--- src/rtl/csr_pkg.sv ---
// Shared constants and types for the CSR access engine and its address decoder.
package csr_pkg;

  localparam logic [11:0] CSR_MSCRATCH = 12'h340;
  localparam logic [11:0] CSR_SSCRATCH = 12'h140;

  typedef enum logic [1:0] {
    OP_RSVD = 2'b00,
    OP_RW   = 2'b01,
    OP_RS   = 2'b10,
    OP_RC   = 2'b11
  } csr_op_e;

  typedef enum logic [1:0] {
    PRIV_U = 2'b00,
    PRIV_S = 2'b01,
    PRIV_M = 2'b11
  } priv_e;

  typedef enum logic [1:0] {
    ST_IDLE,
    ST_READ,
    ST_WRITE,
    ST_RESP
  } state_e;

  typedef struct packed {
    logic m;
    logic s;
  } csr_sel_t;

endpackage

--- src/rtl/csr_addr_decode.sv ---
// Combinational CSR address/privilege/read-only check producing a one-hot select.
module csr_addr_decode
  import csr_pkg::*;
(
  input  logic [11:0] addr,
  input  logic [1:0]  op,
  input  logic [1:0]  priv,
  input  logic        no_write,
  output csr_sel_t    sel,
  output logic        illegal
);

  logic writes;

  always_comb begin
    sel.m   = (addr == CSR_MSCRATCH);
    sel.s   = (addr == CSR_SSCRATCH);
    // RW always writes; RS/RC write only when the operand field is non-zero
    writes  = (op == OP_RW) || !no_write;
    illegal = (op == OP_RSVD)
           || !(sel.m || sel.s)
           || (priv < addr[9:8])
           || ((addr[11:10] == 2'b11) && writes);
  end

endmodule

--- src/rtl/csr_access_unit.sv ---
// Sequential read-modify-write engine for the machine/supervisor scratch CSRs.
module csr_access_unit
  import csr_pkg::*;
#(
  parameter int unsigned XLEN = 64
) (
  input  logic            clk,
  input  logic            rst,
  input  logic            req_valid,
  output logic            req_ready,
  input  logic [11:0]     req_addr,
  input  logic [1:0]      req_op,
  input  logic [XLEN-1:0] req_wdata,
  input  logic            req_no_write,
  input  logic [1:0]      req_priv,
  output logic            rsp_valid,
  input  logic            rsp_ready,
  output logic [XLEN-1:0] rsp_rdata,
  output logic            rsp_illegal,
  input  logic [XLEN-1:0] mscratch,
  input  logic [XLEN-1:0] sscratch,
  output logic            csr_write,
  output logic [XLEN-1:0] data_csr,
  output logic            mrw_mscratch_sel,
  output logic            srw_sscratch_sel
);

  state_e          state, state_nxt;
  csr_sel_t        dec_sel, sel_q;
  logic            dec_illegal;
  logic [1:0]      op_q;
  logic [XLEN-1:0] wdata_q, new_q, rdata_q, old_val;
  logic            no_write_q, illegal_q, suppress;

  csr_addr_decode u_decode (
    .addr     (req_addr),
    .op       (req_op),
    .priv     (req_priv),
    .no_write (req_no_write),
    .sel      (dec_sel),
    .illegal  (dec_illegal)
  );

  assign old_val  = sel_q.m ? mscratch : sscratch;
  assign suppress = (op_q != OP_RW) && no_write_q;

  always_ff @(posedge clk or negedge rst) begin
    if (!rst) state <= ST_IDLE;
    else      state <= state_nxt;
  end

  always_comb begin
    state_nxt = state;
    unique case (state)
      ST_IDLE:  if (req_valid) state_nxt = dec_illegal ? ST_RESP : ST_READ;
      ST_READ:  state_nxt = suppress ? ST_RESP : ST_WRITE;
      ST_WRITE: state_nxt = ST_RESP;
      ST_RESP:  if (rsp_ready) state_nxt = ST_IDLE;
      default:  state_nxt = ST_IDLE;
    endcase
  end

  always_ff @(posedge clk or negedge rst) begin
    if (!rst) begin
      sel_q      <= '0;
      op_q       <= '0;
      wdata_q    <= '0;
      no_write_q <= 1'b0;
      illegal_q  <= 1'b0;
      new_q      <= '0;
      rdata_q    <= '0;
    end else if (state == ST_IDLE && req_valid) begin
      sel_q      <= dec_sel;
      op_q       <= req_op;
      wdata_q    <= req_wdata;
      no_write_q <= req_no_write;
      illegal_q  <= dec_illegal;
      rdata_q    <= '0;
    end else if (state == ST_READ) begin
      rdata_q <= old_val;
      unique case (op_q)
        OP_RS:   new_q <= old_val | wdata_q;
        OP_RC:   new_q <= old_val & ~wdata_q;
        default: new_q <= wdata_q;
      endcase
    end
  end

  // Write-port outputs are decoded purely from registered state
  assign req_ready        = (state == ST_IDLE);
  assign rsp_valid        = (state == ST_RESP);
  assign rsp_rdata        = rdata_q;
  assign rsp_illegal      = illegal_q;
  assign csr_write        = (state == ST_WRITE);
  assign data_csr         = csr_write ? new_q : '0;
  assign mrw_mscratch_sel = csr_write && sel_q.m;
  assign srw_sscratch_sel = csr_write && sel_q.s;

endmodule
--- config.mk ---
export PLATFORM = asap7
export DESIGN_NAME = csr_access_unit
export DESIGN_NICKNAME = d
export VERILOG_FILES = /design/src/rtl/csr_pkg.sv /design/src/rtl/csr_addr_decode.sv /design/src/rtl/csr_access_unit.sv
export SDC_FILE = /design/constraint.sdc
export NUM_CORES = 1
export LEC_CHECK = 0
export BUFFER_PORTS_ARGS = -buffer_cell BUFx2_ASAP7_75t_R
export CAP_MARGIN = 10
export CORE_MARGIN = 1
export CORE_UTILIZATION = 38
export CORNER = TC
export DETAILED_ROUTE_END_ITERATION = 10
export SETUP_SLACK_MARGIN = 2.0
export SLEW_MARGIN = 20
export SYNTH_ARGS = -nofsm -noshare
export SYNTH_HDL_FRONTEND = slang
export SYNTH_HIERARCHICAL = 1
export SYNTH_MINIMUM_KEEP_SIZE = 0
export SYNTH_SLANG_ARGS = --single-unit
--- constraint.sdc ---
# times in ps, capacitances in fF
create_clock -name clk -period 480 [get_ports clk]
set_input_delay 48 -clock clk [delete_from_list [all_inputs] [get_ports clk]]
set_output_delay 48 -clock clk [all_outputs]
set_load 0.5 [all_outputs]
--- asap7_excerpts/config.mk ---
# Some lines of asap7/config.mk
# The design's config.mk overrides what is set with ?=.
export DONT_USE_CELLS          = *x1p*_ASAP7* *xp*_ASAP7*
export DONT_USE_CELLS          += SDF* ICG*
export MIN_ROUTING_LAYER       ?= M2
export MIN_CLK_ROUTING_LAYER   ?= M4
export MAX_ROUTING_LAYER       ?= M7
--- asap7_excerpts/tech.lef ---
# Some lines of asap7/lef/asap7_tech_1x_201209.lef
LAYER M2
  TYPE ROUTING ;
  DIRECTION HORIZONTAL ;
  WIDTH 0.018 ;
  PITCH 0.045 0.036 ;
END M2
LAYER M3
  TYPE ROUTING ;
  DIRECTION VERTICAL ;
  PITCH 0.036 ;
  WIDTH 0.018 ;
END M3
LAYER M4
  TYPE ROUTING ;
  DIRECTION HORIZONTAL ;
  PITCH 0.048 ;
  WIDTH 0.024 ;
END M4
LAYER M5
  TYPE ROUTING ;
  DIRECTION VERTICAL ;
  PITCH 0.048 ;
  WIDTH 0.024 ;
END M5
LAYER M6
  TYPE ROUTING ;
  DIRECTION HORIZONTAL ;
  PITCH 0.064 ;
  WIDTH 0.032 ;
END M6
LAYER M7
  TYPE ROUTING ;
  DIRECTION VERTICAL ;
  PITCH 0.064 ;
  WIDTH 0.032 ;
  TYPE ROUTING ;
  DIRECTION VERTICAL ;
END M7
# Some lines of asap7/lef/asap7sc7p5t_28_R_1x_220121a.lef
SITE asap7sc7p5t
  CLASS CORE ;
  SIZE 0.054 BY 0.270 ;
END asap7sc7p5t
--- asap7_excerpts/setRC.tcl ---
# Some lines of asap7/setRC.tcl
# kohm/um and fF/um, for estimates until the routed wires are extracted.
set_layer_rc -layer M2 -resistance 4.62311E-02 -capacitance 1.84542E-01
set_layer_rc -layer M3 -resistance 3.63251E-02 -capacitance 1.53955E-01
set_layer_rc -layer M4 -resistance 2.03083E-02 -capacitance 1.89434E-01
set_layer_rc -layer M5 -resistance 1.93005E-02 -capacitance 1.71593E-01
set_layer_rc -layer M6 -resistance 1.18619E-02 -capacitance 1.76146E-01
set_layer_rc -layer M7 -resistance 1.25311E-02 -capacitance 1.47030E-01
set_wire_rc -signal -resistance 3.23151E-02 -capacitance 1.73323E-01
set_wire_rc -clock -resistance 5.13971E-02 -capacitance 1.44549E-01
--- asap7_excerpts/cells.lib ---
/* Parts of the Liberty data used for synthesis and timing (excerpt, values as in the source). It
   holds, for a selection of cell families, the type with the most instances after synthesis of run
   1. Some cells of the worst setup path after layout of run 1 are included. Delay tables are given
   for some arcs of that path. All files have the units and conditions of the first. Everything else
   is left out. */
/* asap7/lib/NLDM/asap7sc7p5t_INVBUF_RVT_TT_nldm_220122.lib.gz */
library (asap7sc7p5t_INVBUF_RVT_TT_nldm_211120) {
  delay_model : table_lookup;
  capacitive_load_unit (1,ff);
  leakage_power_unit : "1pW";
  time_unit : "1ps";
  voltage_unit : "1V";
  nom_temperature : 25;
  nom_voltage : 0.7;
  operating_conditions (PVT_0P7V_25C) {
    process : 1;
    temperature : 25;
    voltage : 0.7;
  }
  lu_table_template (delay_template_7x7_x1) {
    variable_1 : input_net_transition;
    variable_2 : total_output_net_capacitance;
  }
  cell (BUFx6f_ASAP7_75t_R) {
    area : 0.1458;
    pin (Y) {
      direction : output;
      function : "A";
      timing () {
        related_pin : "A";
        timing_sense : positive_unate;
        timing_type : combinational;
        cell_rise (delay_template_7x7_x1) {
          index_1 ("5, 10, 20, 40, 80, 160, 320");
          index_2 ("2.88, 5.76, 11.52, 23.04, 46.08, 92.16, 184.32");
          values ( \
            "14.6889, 17.1104, 21.3629, 29.3102, 44.8283, 75.684, 137.297", \
            "16.4199, 18.8364, 23.095, 31.0416, 46.5694, 77.4367, 139.047", \
            "19.7255, 22.1322, 26.3731, 34.3126, 49.7557, 80.5637, 142.182", \
            "24.7103, 27.1907, 31.4782, 39.4574, 54.9336, 85.8037, 147.427", \
            "31.5073, 34.1041, 38.4662, 46.4557, 61.9693, 92.7839, 154.335", \
            "40.4254, 43.3018, 47.886, 55.9021, 71.342, 102.21, 164.215", \
            "51.7087, 55.0676, 60.1395, 68.4044, 83.7605, 114.497, 176.085" \
          );
        }
      }
    }
    pin (A) {
      direction : input;
      capacitance : 1.20287;
    }
  }
  cell (INVx1_ASAP7_75t_R) {
    area : 0.04374;
    leakage_power () {
      value : 51.1588;
    }
    pin (Y) {
      direction : output;
      function : "!A";
    }
    pin (A) {
      direction : input;
      capacitance : 0.619928;
    }
  }
}
/* asap7/lib/NLDM/asap7sc7p5t_SEQ_RVT_TT_nldm_220123.lib */
library (asap7sc7p5t_SEQ_RVT_TT_nldm_220123) {
  lu_table_template (delay_template_7x7) {
    variable_1 : input_net_transition;
    variable_2 : total_output_net_capacitance;
  }
  cell (DFFASRHQNx1_ASAP7_75t_R) {
    area : 0.37908;
    leakage_power () {
      value : 288.555;
    }
    pin (QN) {
      direction : output;
      function : "IQN";
      timing () {
        related_pin : "CLK";
        timing_sense : non_unate;
        timing_type : rising_edge;
        cell_fall (delay_template_7x7) {
          index_1 ("5, 10, 20, 40, 80, 160, 320");
          index_2 ("0.72, 1.44, 2.88, 5.76, 11.52, 23.04, 46.08");
          values ( \
            "52.3163, 58.133, 67.2161, 80.6453, 102.26, 141.037, 216.121", \
            "54.0278, 59.8579, 68.9454, 82.3745, 103.994, 142.767, 217.848", \
            "57.3852, 63.2169, 72.3062, 85.7377, 107.359, 146.133, 221.215", \
            "63.0432, 68.8819, 77.9739, 91.4094, 113.046, 151.79, 226.828", \
            "71.2421, 77.1001, 86.1947, 99.6339, 121.274, 160.028, 235.072", \
            "82.509, 88.3227, 97.4044, 110.844, 132.466, 171.227, 246.26", \
            "97.6352, 103.419, 112.47, 125.896, 147.549, 186.348, 261.403" \
          );
        }
      }
    }
    pin (CLK) {
      direction : input;
      capacitance : 0.462899;
    }
    pin (D) {
      direction : input;
      capacitance : 0.561679;
    }
    pin (RESETN) {
      direction : input;
      capacitance : 0.73979;
    }
    pin (SETN) {
      direction : input;
      capacitance : 1.07945;
    }
    ff (IQN,IQNN) {
      clear : "!SETN";
      clocked_on : "CLK";
      next_state : "!D";
      preset : "!RESETN";
    }
  }
}
/* asap7/lib/NLDM/asap7sc7p5t_SIMPLE_RVT_TT_nldm_211120.lib.gz */
library (asap7sc7p5t_SIMPLE_RVT_TT_nldm_211120) {
  lu_table_template (delay_template_7x7_x1) {
    variable_1 : input_net_transition;
    variable_2 : total_output_net_capacitance;
  }
  cell (NOR2x1_ASAP7_75t_R) {
    area : 0.08748;
    leakage_power () {
      value : 82.0628;
    }
    pin (Y) {
      direction : output;
      function : "(!A * !B)";
      timing () {
        related_pin : "B";
        timing_sense : negative_unate;
        timing_type : combinational;
        cell_fall (delay_template_7x7_x1) {
          index_1 ("5, 10, 20, 40, 80, 160, 320");
          index_2 ("0.72, 1.44, 2.88, 5.76, 11.52, 23.04, 46.08");
          values ( \
            "7.43746, 9.9339, 14.7059, 24.0768, 42.7838, 80.1094, 154.764", \
            "9.06089, 11.5417, 16.4448, 25.7787, 44.5342, 81.8424, 156.466", \
            "11.6821, 14.8341, 19.867, 29.299, 48.0189, 85.2409, 159.968", \
            "15.2783, 19.5744, 26.2043, 36.3938, 55.0684, 92.5107, 166.811", \
            "20.1884, 25.9605, 35.1044, 48.7026, 69.7167, 107.044, 181.205", \
            "26.9752, 34.8514, 47.2917, 66.0905, 94.0984, 135.964, 210.14", \
            "36.3657, 47.0843, 63.6853, 89.4632, 127.108, 184.665, 268.804" \
          );
        }
      }
    }
    pin (A) {
      direction : input;
      capacitance : 1.00136;
    }
    pin (B) {
      direction : input;
      capacitance : 1.01718;
    }
  }
}
# Yosys cells after proc, flatten, opt, wreduce, memory -nomap -nowiden

Index checks and enable logic that the tools add are counted.

Equality and inequality tests: 12
Mux-type cells: 10
Bitwise logic cells: 4
Reductions and logical operators: 17
Order comparisons: 1

Operators with widths:

| cell                   | count |
|---|---|
| $mux W64               | 4 |
| $pmux W64 S2           | 1 |
| $and A64 B64 Y64       | 1 |
| $not A64 Y64           | 1 |
| $or A64 B64 Y64        | 1 |
| $eq A12 B10 Y1 const B | 1 |
| $eq A12 B9 Y1 const B  | 1 |
| $eq A2 B2 Y1 const B   | 5 |
| $pmux W2 S4            | 1 |
| $mux W2                | 3 |
| $logic_and A1 B1 Y1    | 5 |
| $logic_or A1 B1 Y1     | 5 |
| $eq A2 B1 Y1 const B   | 2 |
| $logic_not A2 Y1       | 2 |
| $ne A2 B1 Y1 const B   | 2 |
| $reduce_and A2 Y1      | 2 |
| $logic_not A1 Y1       | 2 |
| $lt A2 B2 Y1           | 1 |
| $ne A2 B2 Y1 const B   | 1 |
| $reduce_bool A2 Y1     | 1 |
| $mux W1                | 1 |
| $not A1 Y1             | 1 |

Output and inout bits: 134
Bits of input ports: 213
Logic and storage cells: 53
Register bits after elaboration: 200

# Logic depth before layout (Yosys ltp)

Gate-level depths: netlist of run 1.

Depth in word-level cells: 9
Mapped depth: 6
Gate-level depth less buffers: 5

# Hierarchy

The synthesis of run 1 kept the hierarchy.

Modules (own cells, without submodules):

| module          | cells an instance | instances | area each (µm²) |
|---|---|---|---|
| csr_access_unit | 1150              | 1         | 160.016 |
| csr_addr_decode | 17                | 1         | 1.662 |

# Least setup slack after synthesis of run 1

OpenSTA, ideal clock, no wires.

Kind: reg-to-output
Start point: register state[0]
End point: output data_csr[54]
Buffers on the path: 3
Stages on the path, launching flop included: 7
Data arrival time: 197.7 ps
Slack: 234.3 ps
Cell sequence: DFFASRHQNx1 INVx2 OR2x2 BUFx3 BUFx6f BUFx6f NOR2x1

Word-level cells in the longest chain between the ends: 2

RTL lines:

| what                     | RTL line              | RTL |
|---|---|---|
| start: declaration       | csr_access_unit.sv:28 | `state_e state, state_nxt;` |
| start signal: assignment | csr_access_unit.sv:49 | `else state <= state_nxt;` |
| $eq A2 B2 Y1             | csr_access_unit.sv:94 | `assign csr_write = (state == ST_WRITE);` |
| $mux W64                 | csr_access_unit.sv:95 | `assign data_csr = csr_write ? new_q : '0;` |
| end: declaration         | csr_access_unit.sv:23 | `output logic [XLEN-1:0] data_csr,` |

No other way between the ends.

# Worst setup path in the final report of run 1

Start point: register state[0]
End point: output data_csr[42]

Same word-level chain as after synthesis.

# Use of the excerpt's cells after synthesis of run 1

Cells by type:

| cell type        | count | area of all instances (µm²) |
|---|---|---|
| DFFASRHQNx1      | 200   | 75.816 |
| INVx1            | 199   | 8.704 |
| NOR2x1           | 140   | 12.247 |
| BUFx6f           | 12    | 1.750 |
| other types (24) | 616   | 63.161 |
| total            | 1167  | 161.678 |

# Slew, load and delay along the final worst setup path of run 1

Extracted parasitics: loads include the wires, and delays are computed at the effective capacitance, not at the whole load.

Kind: reg-to-output
Launch clock arrival: 86.9 ps

Arc by arc:

| cell type   | pins      | transitions  | wire delay to the input (ps) | input transition (ps) | load capacitance (fF) | cell delay (ps) | arrival at the output (ps) |
|---|---|---|---|---|---|---|---|
| DFFASRHQNx1 | CLK to QN | rise to fall | 0.0                          | 17.1                  | 5.56                  | 83.6            | 170.5 |
| INVx2       | A to Y    | fall to rise | 0.3                          | 56.8                  | 2.78                  | 22.6            | 193.4 |
| OR2x2       | B to Y    | rise to rise | 0.2                          | 26.2                  | 19.46                 | 58.9            | 252.5 |
| BUFx6f      | A to Y    | rise to rise | 2.6                          | 96.5                  | 25.48                 | 44.0            | 299.1 |
| NOR2x1      | B to Y    | rise to fall | 12.7                         | 61.2                  | 0.76                  | 18.1            | 329.9 |
| BUFx2       | A to Y    | fall to fall | 0.1                          | 18.6                  | 0.64                  | 21.6            | 351.6 |

Data arrival time: 351.7 ps
Required time: 432.0 ps
Slack: 80.3 ps

==> results of run 1 <==
[synth_stat cells (all sizes together) (2+ instances only)]
| cell type | n | area (um2) |
|---|---|---|
| AO21 | 72 | 6.30 |
| NOR2 | 140 | 12.2 |
| INV | 201 | 8.82 |
| BUF | 86 | 9.45 |
| DFFASRHQN | 200 | 75.8 |
| AOI22 | 65 | 9.48 |
| OR4 | 2 | 0.204 |
| OA21 | 128 | 13.1 |
| NAND2 | 67 | 5.86 |
| AND3 | 3 | 0.379 |
| AND2 | 2 | 0.233 |
| OR3 | 130 | 11.4 |
| OAI21 | 64 | 7.46 |
[final cells by class]
type	instances	area [um2]	share of cell area [%]
Clock inverter	6	0.452	0.207
Timing Repair Buffer	647	48.4	22.1
Sequential cell	200	75.8	34.7
Multi-Input combinational cell	679	67.5	30.9
Inverter	201	8.82	4.03
Clock buffer	24	4.55	2.08
Tap cell	152	4.43	2.03
Tie cell	200	8.75	4.00
[worst max-delay path, stage by stage, from the launching register on]
cell and delay, ps:
DFFASRHQNx1 84, INVx2 23, OR2x2 59, BUFx6f 44, NOR2x1 18, BUFx2 22
[through the flow]
stage                     power, W  instance area (um2)  hold WS, ps  utilization (%)  setup slack (ps)
after CTS                  0.00285                  219        0.542             51.8              74.2
after detailed placement   0.00240                  194         59.0             45.9               157
after global placement     0.00239                  194         58.8             45.9               169
after global routing       0.00296                  219        0.114             51.8              59.9
after floorplan            0.00211                  170         26.8                -               234
final                      0.00284                  219         7.68             51.8              80.3
[state kept, by name (all words and copies together) (netlist names)]
register and count:
new_q 64, rsp_rdata 64, wdata_q 64, op_q 2, sel_q 2, state 2
no_write_q 1, rsp_illegal 1
[power breakdown]
part	switching [W]	leakage (nW)	internal, W	total [W]
Clock	0.000175	7.15	0.000198	0.000373
Combinational	0.000705	109	0.000701	0.00141
Sequential	0.000214	35.1	0.000845	0.00106
Total	0.00109	152	0.00174	0.00284
[kinds of logic (layout without fill, tap and decap cells)]
kind of cell           Yosys count  in the layout
AND/OR/NAND/NOR                346            346
AO/OA/AOI/OAI                  333            333
buffers and inverters          287            878
flip-flops                     200            200
other                            1            200
[path summary, 6_finish.rpt]
check	to	from
worst max-delay path	data_csr[42]	state[0]
worst min-delay path	state[0]	req_valid
worst max register to register	rsp_rdata[15]	state[0]
worst min register to register	new_q[20]	new_q[20]
max in group asynchronous	new_q[18]	rst
min in group asynchronous	wdata_q[46]	rst
[repair_timing]
action / 4_1_cts / 5_1_grt
hold buffers: 269 / 3
gates resized for setup: 0 / 0
hold endpoints to repair: 214 / 6
[layer usage]
layer,global-route usage (%),share of wire (%),routed length (um)
M4,3.21,9.5,399
M5,3.27,4.7,197
M7,0,0,0
M3,20.4,49,2050
M2,22.0,37,1550
M6,0,0,0
==> flow_summary_export.csv, run 1 <==
group,metric,value,unit
finish,n_antenna_cell,0,
finish,drive_above_1_share,41.6,%
floorplanning,die_y,22.6,um
yosys,avgSynthCellArea,0.139,um2
clocking,cts_tree,"done",
floorplanning,core_area,422,um2
grt,grt_start_max_net_pins,72,
finish,nFillCells,2347,
yosys,postSynthCellCount,1167,
detailed_routing,via_count,13200,
yosys,ys_seq_area_share,46.9,%
clocking,clkTransAtPathRegs,17,ps
timing,final.setup_skew,5.48,ps
detailed_routing,routedWlPerCell,1.99,um
clocking,clockRootBuffer,"BUFx4",
finish,final_cells,2109,
timing,slew_viol_final,0,
finish,final_cell_mix,"BUFx2 (618), DFFASRHQNx1 (200), TIEHIx1 (200), INVx1 (199), NOR2x1 (140)",
outcome,outcome,"completed",
setup_path,critPathRequiredTime,432,ps
yosys,synthSimpleGateAreaFrac,18.9,%
grt,overflow,0,
pwr,ir_drop,0.00363,V
detailed_routing,final_antenna_net_count,0,
job,drv_cap,0,
finish,final_nets,2159,
yosys,synth_xor_area_share,0,%
timing,max_freq,2500,MHz
setup_path,r2r_slack,139,ps
clocking,cts_sinks,200,
detailed_routing,firstDrtPassIters,4,
detailed_routing,via_per_inst,6.28,
grt,grt_pass1_wl,6550,um
clocking,clk_latency,88,ps
detailed_routing,drtIter0Drc,233,
yosys,netlist_area,162,um2
floorplanning,io_pins,347,
yosys,yosysWarnings,33,
yosys,async_flop_share,100,%
timing,min_period,400,ps
yosys,dominantRegCellSynth,"DFFASRHQNx1",
floorplanning,die_width,22.6,um
clocking,cts-htree-levels,4,
timing,tightest_slew,200,ps
floorplanning,core.rowCount,76,
floorplanning,start_util,38.3,%
timing,setup_violations,0,
yosys,synth_compound_area_share,22.9,%
clocking,postCtsSetupRepairBufs,0,
grt,track_usage,9.97,%
setup_path,endpoint_kind,"output port",
timing,finalHoldViolations,0,
finish,final_common_cell,"BUFx2",
timing,post-route-period-util,83.3,%
detailed_routing,routed_wl,4190,um
setup_path,cp.arrival,352,ps
yosys,synth_comb_area_leader,"compound AO/OA/AOI/OAI gates",
timing,final.setup.tns,0,ps
finish,area_growth,35.3,%
yosys,synth_fa_ha_area_share,0,%
yosys,yosysUniqueCellTypes,28,
worst_hold_path,hold_path_class,"in -> reg",
timing,rsz0062_at_grt,"no",
placed_design,io_buffers,346,
worst_hold_path,hold_path_depth,4,
clocking,clockBufferDepth,2,
setup_path,path_max_fanout,21,
grt,grt_pass1_vias,12700,
setup_path,worstSetupPathType,"reg -> out",
pwr,power_density,13000,nW/um2
floorplanning,dieArea,512,um2
detailed_routing,post-route-drc-count,0,
clocking,numCtsBuffers,17,
timing,max_slew_margin,37.6,%
placed_design,gp_congestion,0.557,
setup_path,reg2reg_depth,4,
setup_path,cp-start-kind,"register",
placed_design,dpl.cell_count,1807,
yosys,synth_seq_cells,200,
pwr,leakage,152,nW
placed_design,dp_hpwl,2940,um
No activity file was read; power rests on OpenSTA's default activity.
==> run 2, diff against run 1 <==
==> constraint.sdc (replaced) <==
# times in ps, capacitances in fF
create_clock -name clk -period 420 [get_ports clk]
set_input_delay 42 -clock clk [delete_from_list [all_inputs] [get_ports clk]]
set_output_delay 42 -clock clk [all_outputs]
set_load 0.5 [all_outputs]
==> run 2 against run 1 <==
Against the previous run:
- utilization up 0.60 points
- critical path type unchanged
- setup slack worse by 58 ps
- largest power group unchanged
- cell count rose by 0.76%
- critical endpoint is now data_csr[31]
==> flow_summary_export.csv, run 2 (synthesized netlist as in run 1, its figures left out) <==
group,metric,value,unit
outcome,outcome,"completed",
finish,final_cells,2125,
clocking,cts_tree,"done",
setup_path,cp.arrival,356,ps
timing,max_slew_margin,38.6,%
clocking,clk_latency,89,ps
grt,grt_pass1_wl,6520,um
detailed_routing,wl_m3,1980,um
timing,final.setup_skew,6.46,ps
setup_path,worstSetupPathType,"reg -> out",
timing,finalHoldViolations,0,
placed_design,io_buffers,346,
timing,tightest_slew,196,ps
detailed_routing,drtIter0Drc,250,
detailed_routing,wl_m2,1540,um
grt,grt_start_max_net_pins,67,
timing,rsz0062_at_grt,"no",
pwr,ir_drop,0.00374,V
floorplanning,core_area,422,um2
clocking,clockBufferDepth,2,
detailed_routing,final_antenna_net_count,0,
floorplanning,start_util,38.3,%
timing,slew_viol_final,0,
job,drv_cap,0,
timing,post-route-period-util,94.8,%
setup_path,critPathRequiredTime,378,ps
finish,final_cell_mix,"BUFx2 (628), DFFASRHQNx1 (200), TIEHIx1 (200), INVx1 (199), NOR2x1 (140)",
timing,final.setup.tns,0,ps
detailed_routing,routed_wl,4160,um
finish,final_nets,2174,
clocking,cts_sinks,200,
grt,track_usage,9.89,%
timing,holdWs,4.08,ps
clocking,numCtsBuffers,17,
finish,area_growth,36.9,%
detailed_routing,via_per_inst,6.29,
setup_path,cp-start-kind,"register",
placed_design,dpl.cell_count,1810,
clocking,clockRootBuffer,"BUFx4",
grt,overflow,0,
timing,min_period,398,ps
detailed_routing,dr_wl_m4,443,um
clocking,clkTransAtPathRegs,22,ps
floorplanning,io_pins,347,
detailed_routing,via_count,13400,
detailed_routing,post-route-drc-count,0,
floorplanning,die_width,22.6,um
finish,n_antenna_cell,0,
setup_path,path_max_fanout,32,
placed_design,gp_congestion,0.552,
pwr,power_density,14900,nW/um2
finish,post-route-util,52.4,%
placed_design,dp_hpwl,2940,um
detailed_routing,routedWlPerCell,1.96,um
detailed_routing,firstDrtPassIters,4,
floorplanning,core.rowCount,76,
finish,drive_above_1_share,42.1,%
pwr,leakage,156,nW
timing,setup_violations,0,
clocking,cts-htree-levels,4,
finish,final_common_cell,"BUFx2",
floorplanning,dieArea,512,um2
setup_path,endpoint_kind,"output port",
grt,grt_pass1_vias,12700,
timing,max_freq,2510,MHz
floorplanning,die_y,22.6,um
finish,nFillCells,2276,
worst_hold_path,hold_path_class,"in -> reg",
-- run 2: changes by cell type in the layout (fill, tap and decap cells not counted), sizes merged --
cell and delta:
BUF +19, INV -3
-- run 2: area by class of cell --
cell class,count,area [um2],area share (%)
sequential,200,75.8,34.3
multi-input combinational,679,67.6,30.5
timing repair buffer,662,50.3,22.7
inverter,201,8.82,3.99
tie,200,8.75,3.95
clock buffer,28,5.31,2.40
tap,152,4.43,2.00
clock inverter,3,0.262,0.119
-- run 2: per-layer routing --
layer / track usage [%] / up-vias / share of wire (%)
M2: 22.1 / 7180 / 37
M4: 3.54 / 216 / 11
M6: 0 / 0 / 0
M1: - / 5150 / -
M3: 19.8 / 813 / 48
M7: 0 / - / 0
M5: 3.07 / 0 / 4.7
-- run 2: final timing paths --
kind	cells after the start	slack (ps)	from	end
setup / recovery	5	22	state[0]	data_csr[31]
min in group asynchronous	4	12	rst	wdata_q[43]
hold reg to reg	1	58	new_q[60]	new_q[60]
hold / removal	4	4	req_wdata[41]	wdata_q[41]
max in group asynchronous	5	329	rst	wdata_q[27]
setup reg to reg	5	114	state[0]	rsp_rdata[10]
-- run 2: critical path, stage by stage (launching register included) --
cell and delay [ps]:
DFFASRHQNx1 82, INVx2 20, OR2x4 51, BUFx24 38, NOR2x1 22, BUFx2 23
-- run 2: timing repair --
item | CTS | global route
endpoints found under the hold margin | 187 | 8
endpoints found under the setup margin | 0 | 15
hold buffers | 274 | 8
gates resized for setup | 0 | 1
setup buffers | 0 | 0
-- run 2: where the power goes --
part | leakage [nW] | internal (W) | switching (W)
clock network | 8.07 | 0.000259 | 0.000200
logic | 113 | 0.000816 | 0.000809
registers | 35.1 | 0.000966 | 0.000241
-- run 2: stage by stage --
stage / total power, W / instance area, um2 / setup WS (ps)
after floorplan: 0.00241 / 170 / 180
after global placement: 0.00274 / 195 / 123
after detailed placement: 0.00275 / 195 / 115
after CTS: 0.00331 / 220 / 17.5
after global routing: 0.00343 / 221 / 3.61
final: 0.00329 / 221 / 21.9
==> run 3, diff against run 2 <==
==> constraint.sdc (replaced) <==
# times in ps, capacitances in fF
create_clock -name clk -period 420 [get_ports clk]
set_input_delay 21 -clock clk [delete_from_list [all_inputs] [get_ports clk]]
set_output_delay 21 -clock clk [all_outputs]
set_load 0.5 [all_outputs]
==> run 3 against run 2 <==
Against the previous run:
- non-clock buffer count increased by 371
- critical path depth did not move
- fmax increased by 7.5%
- global-route usage rose by 0.54 points
- clock skew down 0.059 ps
- first-iteration DRC count up 2.8%
- setup slack better by 28 ps
- critical path type unchanged
- critical endpoint is now data_csr[36]
- largest cell class is now non-clock buffers
==> flow_summary_export.csv, run 3 (synthesized netlist as in run 1, its figures left out) <==
group,metric,value,unit
timing,final.setup_skew,6.40,ps
placed_design,placed_area,194,um2
pwr,ir_drop,0.00499,V
clocking,clkTransAtPathRegs,18,ps
timing,rsz0062_at_grt,"no",
floorplanning,core.rowCount,76,
setup_path,crit_path_top_delay_cell,"DFFASRHQNx1",
floorplanning,io_pins,347,
timing,tightest_slew,204,ps
pwr,leakage,181,nW
setup_path,path_max_fanout,27,
clocking,cts_sinks,200,
setup_path,reg2reg_to,"rsp_rdata[11]",
finish,drive_above_1_share,51.3,%
setup_path,cp-start-kind,"register",
floorplanning,start_util,38.3,%
pwr,power.total,0.00358,W
grt,grt_pass1_wl,6840,um
placed_design,dp_hpwl,2930,um
floorplanning,core_area,422,um2
finish,fin_area,248,um2
detailed_routing,final_antenna_net_count,0,
setup_path,cp_cell_sequence,"INVx2 -> OR2x2 -> BUFx3 -> NOR2x1 -> BUFx2",
clocking,cts_resized,0,
outcome,outcome,"completed",
detailed_routing,firstDrtPassIters,3,
timing,final.setup.tns,0,ps
grt,grt_pass1_vias,13300,
clocking,numCtsBuffers,17,
job,drv_cap,0,
setup_path,critPathRequiredTime,399,ps
detailed_routing,drtIter0Drc,257,
clocking,clockBufferDepth,2,
detailed_routing,post-route-drc-count,0,
finish,final_nets,2545,
floorplanning,die_width,22.6,um
placed_design,io_buffers,346,
worst_hold_path,hold_end,"rsp_rdata[36]",
timing,slew_viol_final,0,
floorplanning,dieArea,512,um2
placed_design,gp_congestion,0.552,
worst_hold_path,hold_path_depth,6,
finish,n_antenna_cell,0,
setup_path,endpoint_kind,"output port",
timing,min_period,370,ps
grt,grt_start_max_net_pins,70,
setup_path,crit_buf_inv,3,
floorplanning,die_y,22.6,um
setup_path,worstSetupPathType,"reg -> out",
worst_hold_path,hold_path_class,"in -> reg",
grt,overflow,0,
detailed_routing,routedWlPerCell,1.91,um
detailed_routing,via_per_inst,6.13,
timing,worst_slack,49.7,ps
setup_path,r2r_slack,79,ps
clocking,cts_hold_buffers,371,
setup_path,reg2reg_depth,5,
finish,nFillCells,2206,
setup_path,cp.arrival,349,ps
finish,final_common_cell,"BUFx2",
clocking,postCtsSetupRepairBufs,0,
setup_path,crit_family,"buffers and inverters",
pwr,power_density,14400,nW/um2
timing,post-route-period-util,88.2,%
finish,area_growth,53.2,%
placed_design,dp_slack,116,ps
setup_path,cp.depth,5,
setup_path,cp_slowest_stage_delay,84,ps
clocking,clk_latency,90,ps
finish,final_cell_mix,"BUFx2 (1008), DFFASRHQNx1 (200), TIEHIx1 (200), INVx1 (199), NOR2x1 (140)",
timing,holdWs,5.95,ps
timing,max_slew_margin,36.2,%
clocking,cts_tree,"done",
grt,track_usage,10.4,%
setup_path,r2r-start,"state[0]",
detailed_routing,via_count,15300,
clocking,cts-htree-levels,4,
clocking,clockRootBuffer,"BUFx4",
detailed_routing,routed_wl,4770,um
timing,setup_violations,0,
worst_hold_path,worstHoldStart,"mscratch[36]",
timing,max_freq,2700,MHz
timing,finalHoldViolations,0,
## run 3: changes by cell type in the layout (fill, tap and decap cells not counted)
cell     before   now
BUFx3        18    12
BUFx10       22    20
OR2x4         1     0
BUFx2       628  1008
OR2x2         0     1
BUFx16f       1     0
INVx3         1     3
INVx5         1     0
## run 3: through the flow
stage | util, % | std cells
2_1_floorplan | - | 1366
3_3_place_gp | 46.0 | 1804
3_5_place_dp | 46.0 | 1804
4_1_cts | 53.7 | 2207
5_1_grt | 58.7 | 2497
6_report | 58.7 | 2497
## run 3: worst max-delay path by stage
stage                                to  startpoint
after floorplan           rsp_rdata[53]    state[0]
after global routing       data_csr[42]    state[0]
final                      data_csr[36]    state[0]
after CTS                  data_csr[36]    state[0]
after global placement    rsp_rdata[11]    state[0]
after detailed placement  rsp_rdata[11]    state[0]
## run 3: layout make-up
class / count / area (um2) / area share [%]
clock buffer: 28 / 5.18 / 2.09
clock inverter: 4 / 0.306 / 0.124
inverter: 201 / 8.82 / 3.56
multi-input combinational: 679 / 67.5 / 27.3
sequential: 200 / 75.8 / 30.6
tap: 152 / 4.43 / 1.79
tie: 200 / 8.75 / 3.53
timing repair buffer: 1033 / 76.9 / 31.0
## run 3: routing by layer
layer	wire [um]	up-vias	track usage, %
M1	-	5893	-
M7	0	-	0
M4	460	211	3.30
M6	0	0	0
M2	1720	8247	23.1
M5	202	0	3.38
M3	2390	951	21.3
## run 3: worst register-to-register path, stage by stage, from the launching register on
cell and delay [ps]:
DFFASRHQNx1 84, AND3x4 70, BUFx6f 67, OR3x1 69
OAI21x1 10, BUFx2 23
## run 3: power by group
part / internal, W / switching (W)
logic: 0.00102 / 0.000892
registers: 0.000966 / 0.000244
clock network: 0.000252 / 0.000202
total: 0.00224 / 0.00134
